### src/rtl/wb_stage.sv
// Writeback stage: register file write port arbitration between the MW
// pipeline slot and a small queue of pending multdiv results.
module wb_stage #(
    parameter int PEND_DEPTH = 2
) (
    input  logic        clock,
    input  logic        ctrl_reset,
    input  logic [31:0] in_O,
    input  logic [31:0] in_D,
    input  logic [31:0] in_ir,
    input  logic [31:0] md_result,
    input  logic [4:0]  md_rd,
    input  logic        md_valid,
    output logic        md_accept,
    output logic        ctrl_writeEnable,
    output logic [4:0]  ctrl_writeReg,
    output logic [31:0] data_writeReg,
    output logic [2:0]  pend_count
);

    localparam logic [4:0] OP_R    = 5'b00000;
    localparam logic [4:0] OP_ADDI = 5'b00101;
    localparam logic [4:0] OP_LW   = 5'b01000;
    localparam logic [4:0] OP_JAL  = 5'b00011;
    localparam logic [4:0] OP_SETX = 5'b10101;
    localparam logic [4:0] ALU_MUL = 5'b00110;
    localparam logic [4:0] ALU_DIV = 5'b00111;

    typedef struct packed {
        logic [4:0]  rd;
        logic [31:0] data;
    } ent_t;

    ent_t       q     [PEND_DEPTH];
    ent_t       q_n   [PEND_DEPTH];
    logic [2:0] cnt;
    logic [2:0] cnt_n;

    logic [4:0]  opcode;
    logic [4:0]  alu_op;
    logic        slot_dec;
    logic [4:0]  slot_rd;
    logic [31:0] slot_data;
    logic        slot_we;
    logic        q_empty;
    logic        drain;
    logic        xfer;
    logic        direct;
    logic        enq;

    assign opcode = in_ir[31:27];
    assign alu_op = in_ir[6:2];

    always_comb begin
        slot_dec  = 1'b0;
        slot_rd   = in_ir[26:22];
        slot_data = in_O;
        unique case (1'b1)
            (opcode == OP_R) && (alu_op != ALU_MUL) && (alu_op != ALU_DIV):
                slot_dec = 1'b1;
            opcode == OP_ADDI:
                slot_dec = 1'b1;
            opcode == OP_LW: begin
                slot_dec  = 1'b1;
                slot_data = in_D;
            end
            opcode == OP_JAL: begin
                slot_dec = 1'b1;
                slot_rd  = 5'd31;
            end
            opcode == OP_SETX: begin
                slot_dec  = 1'b1;
                slot_rd   = 5'd30;
                slot_data = {5'b0, in_ir[26:0]};
            end
            default: ;
        endcase
    end

    // A write to r0 does not occupy the port, so the queue may drain.
    assign slot_we   = slot_dec && (slot_rd != 5'd0);
    assign q_empty   = (cnt == 3'd0);
    assign drain     = !slot_we && !q_empty;
    assign md_accept = !ctrl_reset && ((cnt < 3'(PEND_DEPTH)) || drain);
    assign xfer      = md_valid && md_accept;
    assign direct    = xfer && !slot_we && q_empty && (md_rd != 5'd0);
    assign enq       = xfer && !direct && (md_rd != 5'd0)
                     && !(slot_we && (md_rd == slot_rd));
    assign pend_count = cnt;

    always_comb begin
        ctrl_writeEnable = 1'b0;
        ctrl_writeReg    = 5'd0;
        data_writeReg    = 32'd0;
        if (!ctrl_reset) begin
            if (slot_we) begin
                ctrl_writeEnable = 1'b1;
                ctrl_writeReg    = slot_rd;
                data_writeReg    = slot_data;
            end else if (drain) begin
                ctrl_writeEnable = 1'b1;
                ctrl_writeReg    = q[0].rd;
                data_writeReg    = q[0].data;
            end else if (direct) begin
                ctrl_writeEnable = 1'b1;
                ctrl_writeReg    = md_rd;
                data_writeReg    = md_result;
            end
        end
    end

    // Survivors are compacted toward slot 0 so the head is always valid.
    always_comb begin
        int idx;
        logic keep;
        q_n = q;
        idx = 0;
        for (int i = 0; i < PEND_DEPTH; i++) begin
            keep = (3'(i) < cnt) && !(drain && (i == 0))
                 && !(slot_we && (q[i].rd == slot_rd));
            if (keep) begin
                for (int k = 0; k < PEND_DEPTH; k++)
                    if (k == idx) q_n[k] = q[i];
                idx = idx + 1;
            end
        end
        if (enq) begin
            for (int k = 0; k < PEND_DEPTH; k++)
                if (k == idx) q_n[k] = '{rd: md_rd, data: md_result};
            idx = idx + 1;
        end
        cnt_n = 3'(idx);
    end

    always_ff @(posedge clock) begin
        if (ctrl_reset) begin
            cnt <= 3'd0;
            for (int i = 0; i < PEND_DEPTH; i++) q[i] <= '0;
        end else begin
            cnt <= cnt_n;
            for (int i = 0; i < PEND_DEPTH; i++) q[i] <= q_n[i];
        end
    end

endmodule

### config.mk
export PLATFORM = asap7
export DESIGN_NAME = wb_stage
export DESIGN_NICKNAME = d
export VERILOG_FILES = /design/src/rtl/wb_stage.sv
export SDC_FILE = /design/constraint.sdc
export NUM_CORES = 1
export LEC_CHECK = 0
export BUFFER_PORTS_ARGS = -buffer_cell BUFx4_ASAP7_75t_R
export CORE_MARGIN = 1
export CORE_UTILIZATION = 48
export CORNER = TC
export DETAILED_ROUTE_END_ITERATION = 12
export PLACE_DENSITY = 0.82
export SYNTH_ARGS = -nofsm -noshare
export SYNTH_HDL_FRONTEND = slang
export SYNTH_SLANG_ARGS = --single-unit
### constraint.sdc
# times in ps, capacitances in fF
create_clock -name clock -period 370 [get_ports clock]
set_input_delay 37 -clock clock [delete_from_list [all_inputs] [get_ports clock]]
set_output_delay 37 -clock clock [all_outputs]
set_load 2 [all_outputs]
==> results.py, run 1 <==
metrics = {
    "global_routing": {
        "grt_usage": 0.1211,
        "grt_pass1_vias": 6962,
        "grt_remaining_overflow": 0,
        "grt_max_degree": 115,
        "grt_pass1_wl_mm": 3.363,
    },
    "sta": {
        "drv_slew": 0,
        "fin_skew_ps": 4.266,
        "clock.fmax_ghz": 2.740,
        "final.period_utilization": 0.9863,
        "slew_headroom": 0.1320,
        "finalSetupTns_ps": 0,
        "hold_viol_final": 0,
        "worstMarginPinSlew_ps": 277.7,
        "setup_viol": 0,
        "layout_min_cycle_time_ps": 364.9,
        "rsz0062_at_grt": "no",
    },
    "floorplan": {
        "die_x_um": 14.59,
        "die_area_um2": 212.8,
        "start_util": 0.4888,
        "rows": 46,
        "die_h_um": 14.59,
        "ioPinCount": 178,
        "core_area_um2": 155.6,
    },
    "place": {
        "dp_hpwl_mm": 1.610,
        "portBuffers": 176,
        "gp_congestion": 0.5655,
        "placed_area_um2": 97.66,
    },
    "route": {
        "ant_nets": 0,
        "dr.pass1.iters": 4,
        "viasPerCell": 8.031,
        "drtIter0Drc": 308,
        "drc": 0,
        "vias": 7421,
        "wl_per_cell_um": 2.339,
        "finalWirelength_mm": 2.161,
    },
    "status": {
        "status": "completed",
    },
    "logic_synthesis": {
        "synth_nets": 779,
        "avgSynthCellArea_um2": 0.1185,
        "yosys-top-cells-area": "DFFHQNx1 29%, AO32x1 11%, OA211x2 10%, AO221x1 8.1%, OA21x2 5.9%",
        "synth_cell_types": 37,
        "yosysTopAreaCellShare": 0.2914,
        "synth_common_cells": "88 x INVx1, 76 x DFFHQNx1, 69 x AO32x1",
        "syn_area_um2": 76.05,
        "syn_inst": 642,
        "synth_ff_type": "DFFHQNx1",
        "yosysSeqAreaShare": 0.2914,
        "synth_top_cell_by_area": "DFFHQNx1",
        "synth_warnings": 1,
        "async_reset_ff_frac": 0,
        "ys_seq_elements": 76,
        "yosysMostFrequentCell": "INVx1",
    },
    "worst_setup_path": {
        "cp_data_arrival_time_ps": 328,
        "worstPathRequired_ps": 333,
        "slowest_stage": "AO22x2",
        "path_max_fanout": 13,
        "critical_path_class": "in2out",
        "crit_path_end_kind": "output pin",
        "crit_path_start_kind": "input port",
        "cpPeakStageDelay_ps": 37,
        "crit_chain": "BUFx4, INVx2, AND3x2, BUFx6f, OAI21x1, AO22x2, AND3x2, BUFx6f, AO221x1, OA211x2, BUFx4",
    },
    "clock_tree": {
        "cts.sinks": 76,
        "path_clk_slew_ps": 26,
        "cts_root_buf": "BUFx4",
        "h-tree-depth": 3,
        "cts.path.max_buffers": 2,
        "numCtsBuffers": 9,
        "cts_tree": "done",
        "clk_latency_ps": 64,
    },
    "job": {
        "cap_viol_max_count": 0,
    },
    "cells_and_area": {
        "drive_above_1_share": 0.4639,
        "final_area_um2": 100.2,
        "num-fill-cells": 765,
        "antenna_cells": 0,
        "regArea_um2": 22.16,
        "multi_input_area_um2": 43.96,
        "area_growth_pct": 31.71,
        "nets": 964,
    },
    "power": {
        "powerDensity_nw_per_um2": 5906,
        "peakVddDrop_uv": 2251,
        "power_leakage_nw": 106.0,
    },
    "worst_hold_path": {
        "worstHoldPathType": "in2reg",
    },
}
[logic make-up (layout without fill, tap and decap cells)]
| logic type | after synthesis | after routing | share of synthesized area |
|---|---|---|---|
| AO/OA/AOI/OAI | 274 | 274 | 0.4178 |
| buffers and inverters | 157 | 347 | 0.1302 |
| AND/OR/NAND/NOR | 133 | 133 | 0.1574 |
| flip-flops | 76 | 76 | 0.2914 |
| adder cells (fa/ha/maj) | 1 | 1 | 0.002684 |
| other | 1 | 1 | 0.0005752 |
[state kept, by name, indices dropped and copies added (netlist names)]
name	count
q	74
pend_count	2
[timing repair]
action | in CTS | in global routing
setup buffers | 0 | 2
gates cloned | 0 | 0
endpoints found under the setup margin | 1 | 24
pin swaps | 0 | 1
hold buffers | 0 | 0
resized for setup | 1 | 0
[layout by cell type (no fill, tap or decap), types with 2 or more instances in the layout]
cell type	Yosys	final
OA21x2	44	44
AO221x1	42	42
AND3x1	15	14
AO32x1	69	69
AOI22x1	2	2
OA211x2	65	65
NAND2x1	38	38
AND2x2	9	9
BUFx6f	2	20
AOI211x1	2	2
BUFx10	0	3
DFFHQNx1	76	76
AND3x2	2	3
AOI21x1	2	2
INVx2	5	6
BUFx3	4	41
OR4x1	2	2
AO21x1	38	38
AND5x1	2	2
INVx1	88	87
AND4x1	4	4
BUFx4	0	185
OAI21x1	5	5
OR3x1	15	15
BUFx24	0	2
NOR2x1	42	42
[worst paths after layout]
kind / from / to / slack, ps / cells after the start
worst max-delay path: in_ir[29] / data_writeReg[25] / 5 / 11
worst min-delay path: md_result[17] / q[17]$_SDFFE_PP0P_ / 11 / 2
worst max register to register: q[35]$_SDFFE_PP0P_ / q[67]$_SDFFE_PP0P_ / 51 / 9
worst min register to register: q[41]$_SDFFE_PP0P_ / q[41]$_SDFFE_PP0P_ / 76 / 2
[power breakdown]
group	leakage [nW]	internal [mW]	switching, mW
sequential	16.6	0.245	0.00184
clock	3.06	0.111	0.0899
combinational	86.3	0.0855	0.0585
total	106	0.441	0.150
[critical path, delay by kind of cell]
family	cells	cell delay [ps]
buf+inv	5	110
simple gates	2	59
compound gates	4	117
[per-stage QoR]
| step | power (mW) | cells | util | hold WS, ps | setup WS [ps] |
|---|---|---|---|---|---|
| floorplan | 0.3290 | 642 | - | 56.40 | 9.622 |
| global route | 0.6041 | 924 | 0.6437 | 7.591 | 0.3310 |
| detailed placement | 0.3996 | 906 | 0.6276 | 75.49 | -24.98 |
| finish | 0.5916 | 924 | 0.6437 | 10.81 | 5.063 |
| CTS | 0.5901 | 922 | 0.6422 | 10.74 | 5.044 |
| global placement | 0.3984 | 906 | 0.6276 | 75.52 | -19.90 |
[cell type report]
class,instances,share of cell area
multi-input cells,408,0.4389
repair buffers,238,0.2486
flip-flops and latches,76,0.2213
inverters,93,0.04148
well taps,92,0.02678
clock buffers,14,0.02038
clock inverters,2,0.002183
tie cells,1,0.0004367
[per-layer routing]
layer	global-route usage	vias up	part of all wire	wire length (um)
M1	-	2761	-	-
M2	0.2619	3857	0.32	693
M3	0.2551	687	0.49	1065
M4	0.03459	114	0.14	310
M5	0.03429	2	0.042	91
M6	0	0	0	0
M7	0	-	0	0
Power figures use the tool's default switching activity.
==> run 2, diff against run 1 <==
RECOVER_POWER = 25   (was unset)
==> results.py, run 2 (synthesis gave the netlist of run 1 again) <==
metrics = {
    "power": {
        "powerDensity_nw_per_um2": 5918,
        "total_power_uw": 591.5,
        "power_leakage_nw": 105.2,
        "peakVddDrop_uv": 2251,
    },
    "worst_setup_path": {
        "cpPeakStageDelay_ps": 37,
        "path_max_fanout": 13,
        "crit_chain": "BUFx4, INVx2, AND3x2, BUFx6f, OAI21x1, AO22x2, AND3x2, BUFx6f, AO221x1, OA211x2, BUFx4",
        "cp_data_arrival_time_ps": 327,
        "crit_path_end_kind": "output pin",
        "critical_path_class": "in2out",
        "slowest_stage": "AO22x2",
        "crit_buf_inv": 5,
        "crit_path_start_kind": "input port",
        "crit_family": "compound AO/OA/AOI/OAI gates",
        "worstPathRequired_ps": 333,
    },
    "place": {
        "gp_congestion": 0.5655,
        "dp_hpwl_mm": 1.610,
        "placed_cells": 906,
        "portBuffers": 176,
        "place_ws_ps": -24.98,
    },
    "global_routing": {
        "grt_pass1_wl_mm": 3.363,
        "grt_remaining_overflow": 0,
        "grt_max_degree": 115,
        "grt_pass1_vias": 6962,
        "grt_usage": 0.1211,
    },
    "job": {
        "cap_viol_max_count": 0,
    },
    "clock_tree": {
        "clk_latency_ps": 63,
        "h-tree-depth": 3,
        "cts.sinks": 76,
        "cts_tree": "done",
        "cts.path.max_buffers": 2,
        "numCtsBuffers": 9,
        "path_clk_slew_ps": 26,
        "cts_root_buf": "BUFx4",
    },
    "route": {
        "drc": 0,
        "viasPerCell": 7.973,
        "drtIter0Drc": 287,
        "finalWirelength_mm": 2.157,
        "vias": 7367,
        "ant_nets": 0,
        "dr.pass1.iters": 6,
        "wl_per_cell_um": 2.334,
    },
    "sta": {
        "worstMarginPinSlew_ps": 232.1,
        "clock.fmax_ghz": 2.748,
        "slew_headroom": 0.2746,
        "hold_viol_final": 0,
        "rsz0062_at_grt": "no",
        "drv_slew": 0,
        "layout_min_cycle_time_ps": 363.9,
        "setup_viol": 0,
        "finalSetupTns_ps": 0,
        "final.period_utilization": 0.9835,
        "timing.final.ws_setup_ps": 6.091,
        "fin_skew_ps": 4.228,
    },
    "floorplan": {
        "die_x_um": 14.59,
        "die_area_um2": 212.8,
        "core_area_um2": 155.6,
        "rows": 46,
        "start_util": 0.4888,
        "die_h_um": 14.59,
        "ioPinCount": 178,
    },
    "cells_and_area": {
        "antenna_cells": 0,
        "final_common_cell": "BUFx4",
        "num-fill-cells": 768,
        "layoutNonFillerInstCount": 924,
        "drive_above_1_share": 0.4627,
        "area_growth_pct": 31.42,
        "largest_reg_flops": 74,
        "regMostFlops": "q",
        "nets": 964,
        "final_cell_mix": "185 x BUFx4, 87 x INVx1, 76 x DFFHQNx1",
    },
    "status": {
        "status": "completed",
    },
    "worst_hold_path": {
        "worstHoldPathType": "in2reg",
    },
}
run 2: cell types whose count changed in the layout (fill, tap and decap cells not counted):
cell | before | now
BUFx2 | 1 | 7
BUFx6f | 20 | 18
AO21x2 | 1 | 0
BUFx3 | 41 | 37
AO21x1 | 38 | 39
run 2: worst paths after layout:
| check | to | from | slack, ps | cells past startpoint |
|---|---|---|---|---|
| setup / recovery | data_writeReg[25] | in_ir[29] | 6 | 11 |
| hold / removal | q[23]$_SDFFE_PP0P_ | md_result[23] | 11 | 2 |
| setup reg to reg | q[0]$_SDFFE_PP0P_ | q[35]$_SDFFE_PP0P_ | 41 | 9 |
| hold reg to reg | q[41]$_SDFFE_PP0P_ | q[41]$_SDFFE_PP0P_ | 76 | 2 |
run 2: where the power goes:
group | switching (mW) | total (mW) | internal (mW)
sequential | 0.00185 | 0.247 | 0.245
combinational | 0.0584 | 0.144 | 0.0853
clock | 0.0901 | 0.201 | 0.111
run 2: final cells by class:
type | count | area [um2] | share of cell area
multi-input combinational | 408 | 43.94 | 0.4397
timing repair buffer | 238 | 24.70 | 0.2471
sequential | 76 | 22.16 | 0.2217
inverter | 93 | 4.155 | 0.04158
tap | 92 | 2.683 | 0.02684
clock buffer | 14 | 2.041 | 0.02042
clock inverter | 2 | 0.2187 | 0.002188
tie | 1 | 0.04374 | 0.0004376
run 2: what timing repair did:
| action | 4_1_cts | 5_1_grt |
|---|---|---|
| gates resized for setup | 1 | 0 |
| pin swaps | 0 | 1 |
| setup buffers | 0 | 2 |
| endpoints found under the setup margin | 1 | 24 |
| hold buffers | 0 | 0 |
run 2: metrics by stage:
stage / utilization / instance area, um2 / hold slack [ps]
2_1_floorplan: - / 76.05 / 56.40
3_3_place_gp: 0.6276 / 97.66 / 75.52
3_5_place_dp: 0.6276 / 97.66 / 75.49
4_1_cts: 0.6422 / 99.93 / 10.74
5_1_grt: 0.6423 / 99.95 / 7.591
6_report: 0.6423 / 99.95 / 11.23
run 2: routing by layer:
layer,part of all wire,global-route usage,routed length [um]
M7,0,0,0
M6,0,0,0
M5,0.043,0.03429,93
M4,0.14,0.03459,312
M3,0.49,0.2551,1059
M2,0.32,0.2619,691
run 2: worst reg2reg max path, stage delays in order, from the launching register on:
cell      delay, ps
DFFHQNx1         63
OA21x2           25
AO32x1           31
OR3x1            33
OA31x2           29
INVx2            12
AO21x1           38
BUFx24           40
NAND2x1          17
OA211x2          36
==> run 3, diff against run 2 <==
BUFFER_PORTS_ARGS = unset   (was -buffer_cell BUFx4_ASAP7_75t_R)
CORE_UTILIZATION = 58   (was 48)
DONT_BUFFER_PORTS = 1   (was unset)
PLACE_DENSITY = 0.78   (was 0.82)
==> results.py, run 3 (synthesis gave the netlist of run 1 again) <==
metrics = {
    "status": {
        "status": "completed",
    },
    "sta": {
        "hold_viol_final": 0,
        "final.period_utilization": 0.9525,
        "slew_headroom": 0.3061,
        "setup_viol": 0,
        "finalSetupTns_ps": 0,
        "layout_min_cycle_time_ps": 352.4,
        "fin_skew_ps": 3.688,
        "worstMarginPinSlew_ps": 222.0,
        "drv_slew": 0,
        "rsz0062_at_grt": "no",
        "clock.fmax_ghz": 2.838,
    },
    "route": {
        "ant_nets": 0,
        "drtIter0Drc": 263,
        "dr.pass1.iters": 5,
        "viasPerCell": 8.947,
        "drc": 0,
        "vias": 6809,
        "finalWirelength_mm": 2.035,
        "wl_per_cell_um": 2.674,
    },
    "clock_tree": {
        "clk_latency_ps": 64,
        "cts_root_buf": "BUFx4",
        "cts.sinks": 76,
        "cts_tree": "done",
        "h-tree-depth": 3,
        "cts.path.max_buffers": 2,
        "postCtsSetupBuffers": 0,
        "numCtsBuffers": 9,
        "path_clk_slew_ps": 25,
    },
    "place": {
        "gp_congestion": 0.5689,
        "portBuffers": 0,
        "dp_hpwl_mm": 1.418,
        "placed_cells": 698,
        "placed_area_um2": 76.72,
    },
    "power": {
        "switching_share": 0.2594,
        "total_power_uw": 522.5,
        "power_leakage_nw": 77.86,
        "switchingPower_uw": 135.5,
        "powerDensity_nw_per_um2": 6380,
        "internal_power_uw": 386.9,
        "peakVddDrop_uv": 2737,
        "seqPwrFrac": 0.473,
        "pwr-share-comb": 0.171,
        "clock_power_share": 0.356,
    },
    "worst_setup_path": {
        "cp_data_arrival_time_ps": 411,
        "worstPathRequired_ps": 428,
        "crit_path_start_kind": "flip-flop",
        "crit_path_start": "q[35]$_SDFFE_PP0P_",
        "crit_buf_inv": 2,
        "crit_path_end_kind": "flip-flop",
        "crit_family": "compound AO/OA/AOI/OAI gates",
        "slowest_stage": "DFFHQNx1",
        "critical_path_class": "reg2reg",
        "crit_chain": "OA21x2, AO32x1, OR3x1, OA31x2, INVx1, AO21x1, BUFx2, NAND2x1, OA211x2",
        "cpPeakStageDelay_ps": 64,
        "rr_startpoint": "q[35]$_SDFFE_PP0P_",
        "path_max_fanout": 18,
    },
    "cells_and_area": {
        "final_cell_mix": "88 x INVx1, 76 x DFFHQNx1, 69 x AO32x1",
        "nets": 809,
        "final_common_cell": "INVx1",
        "final_area_um2": 81.90,
        "drive_above_1_share": 0.3383,
        "largest_reg_flops": 74,
        "antenna_cells": 0,
        "area_growth_pct": 7.688,
        "layoutNonFillerInstCount": 761,
        "regMostFlops": "q",
    },
    "floorplan": {
        "die_h_um": 13.45,
        "core_area_um2": 129.2,
        "die_area_um2": 180.9,
        "die_x_um": 13.45,
        "ioPinCount": 178,
        "rows": 42,
        "start_util": 0.5886,
    },
    "global_routing": {
        "grt_pass1_vias": 6292,
        "grt_max_degree": 115,
        "grt_usage": 0.1327,
        "grt_remaining_overflow": 0,
        "grt_pass1_wl_mm": 3.061,
    },
    "job": {
        "cap_viol_max_count": 0,
    },
    "worst_hold_path": {
        "worstHoldPathType": "in2reg",
        "hold_path_startpoint": "md_result[14]",
    },
}
[run 3: final timing paths]
check | to | slack [ps] | cells past startpoint
setup / recovery | q[24]$_SDFFE_PP0P_ | 18 | 9
hold reg to reg | q[58]$_SDFFE_PP0P_ | 76 | 2
hold / removal | q[14]$_SDFFE_PP0P_ | 5 | 2
setup reg to reg | q[24]$_SDFFE_PP0P_ | 18 | 9
[run 3: per-layer routing]
layer  up-vias  part of all wire  track usage  routed length [um]
M2        3528              0.31       0.2707                 631
M6           0                 0            0                   0
M3         692              0.46       0.2624                 943
M4         138              0.16      0.06124                 331
M5           0             0.063      0.05615                 128
M1        2451                 -            -                   -
M7           -                 0            0                   0
[run 3: metrics by stage]
step | utilization | hold slack (ps) | worst slack, ps
finish | 0.6338 | 4.697 | 17.59
CTS | 0.6304 | 0.3839 | 5.229
global placement | 0.5938 | 56.63 | 6.877
global route | 0.6338 | 0.1639 | 10.26
detailed placement | 0.5938 | 56.80 | -2.667
floorplan | - | 56.40 | 9.622
[run 3: repair_timing]
item / 4_1_cts / 5_1_grt
endpoints found under the setup margin: 0 / 17
hold buffers: 37 / 10
endpoints found under the hold margin: 71 / 10
resized for setup: 0 / 1
[run 3: layout make-up]
type                       instances  area, um2
clock inverter                     1     0.1021
sequential                        76      22.16
inverter                          93      4.141
clock buffer                      15      1.939
tie                                1    0.04374
timing repair buffer              83      7.130
multi-input combinational        408      43.93
tap                               84      2.449
fill                             704      47.31
[run 3: power by group through the flow]
| stage | registers [mW] | logic [mW] | clock network [mW] |
|---|---|---|---|
| global placement | 0.257 | 0.0777 | 0 |
| CTS | 0.247 | 0.0871 | 0.186 |
| floorplan | 0.257 | 0.0717 | 0 |
| global route | 0.247 | 0.0927 | 0.194 |
| detailed placement | 0.258 | 0.0782 | 0 |
| finish | 0.247 | 0.0894 | 0.186 |
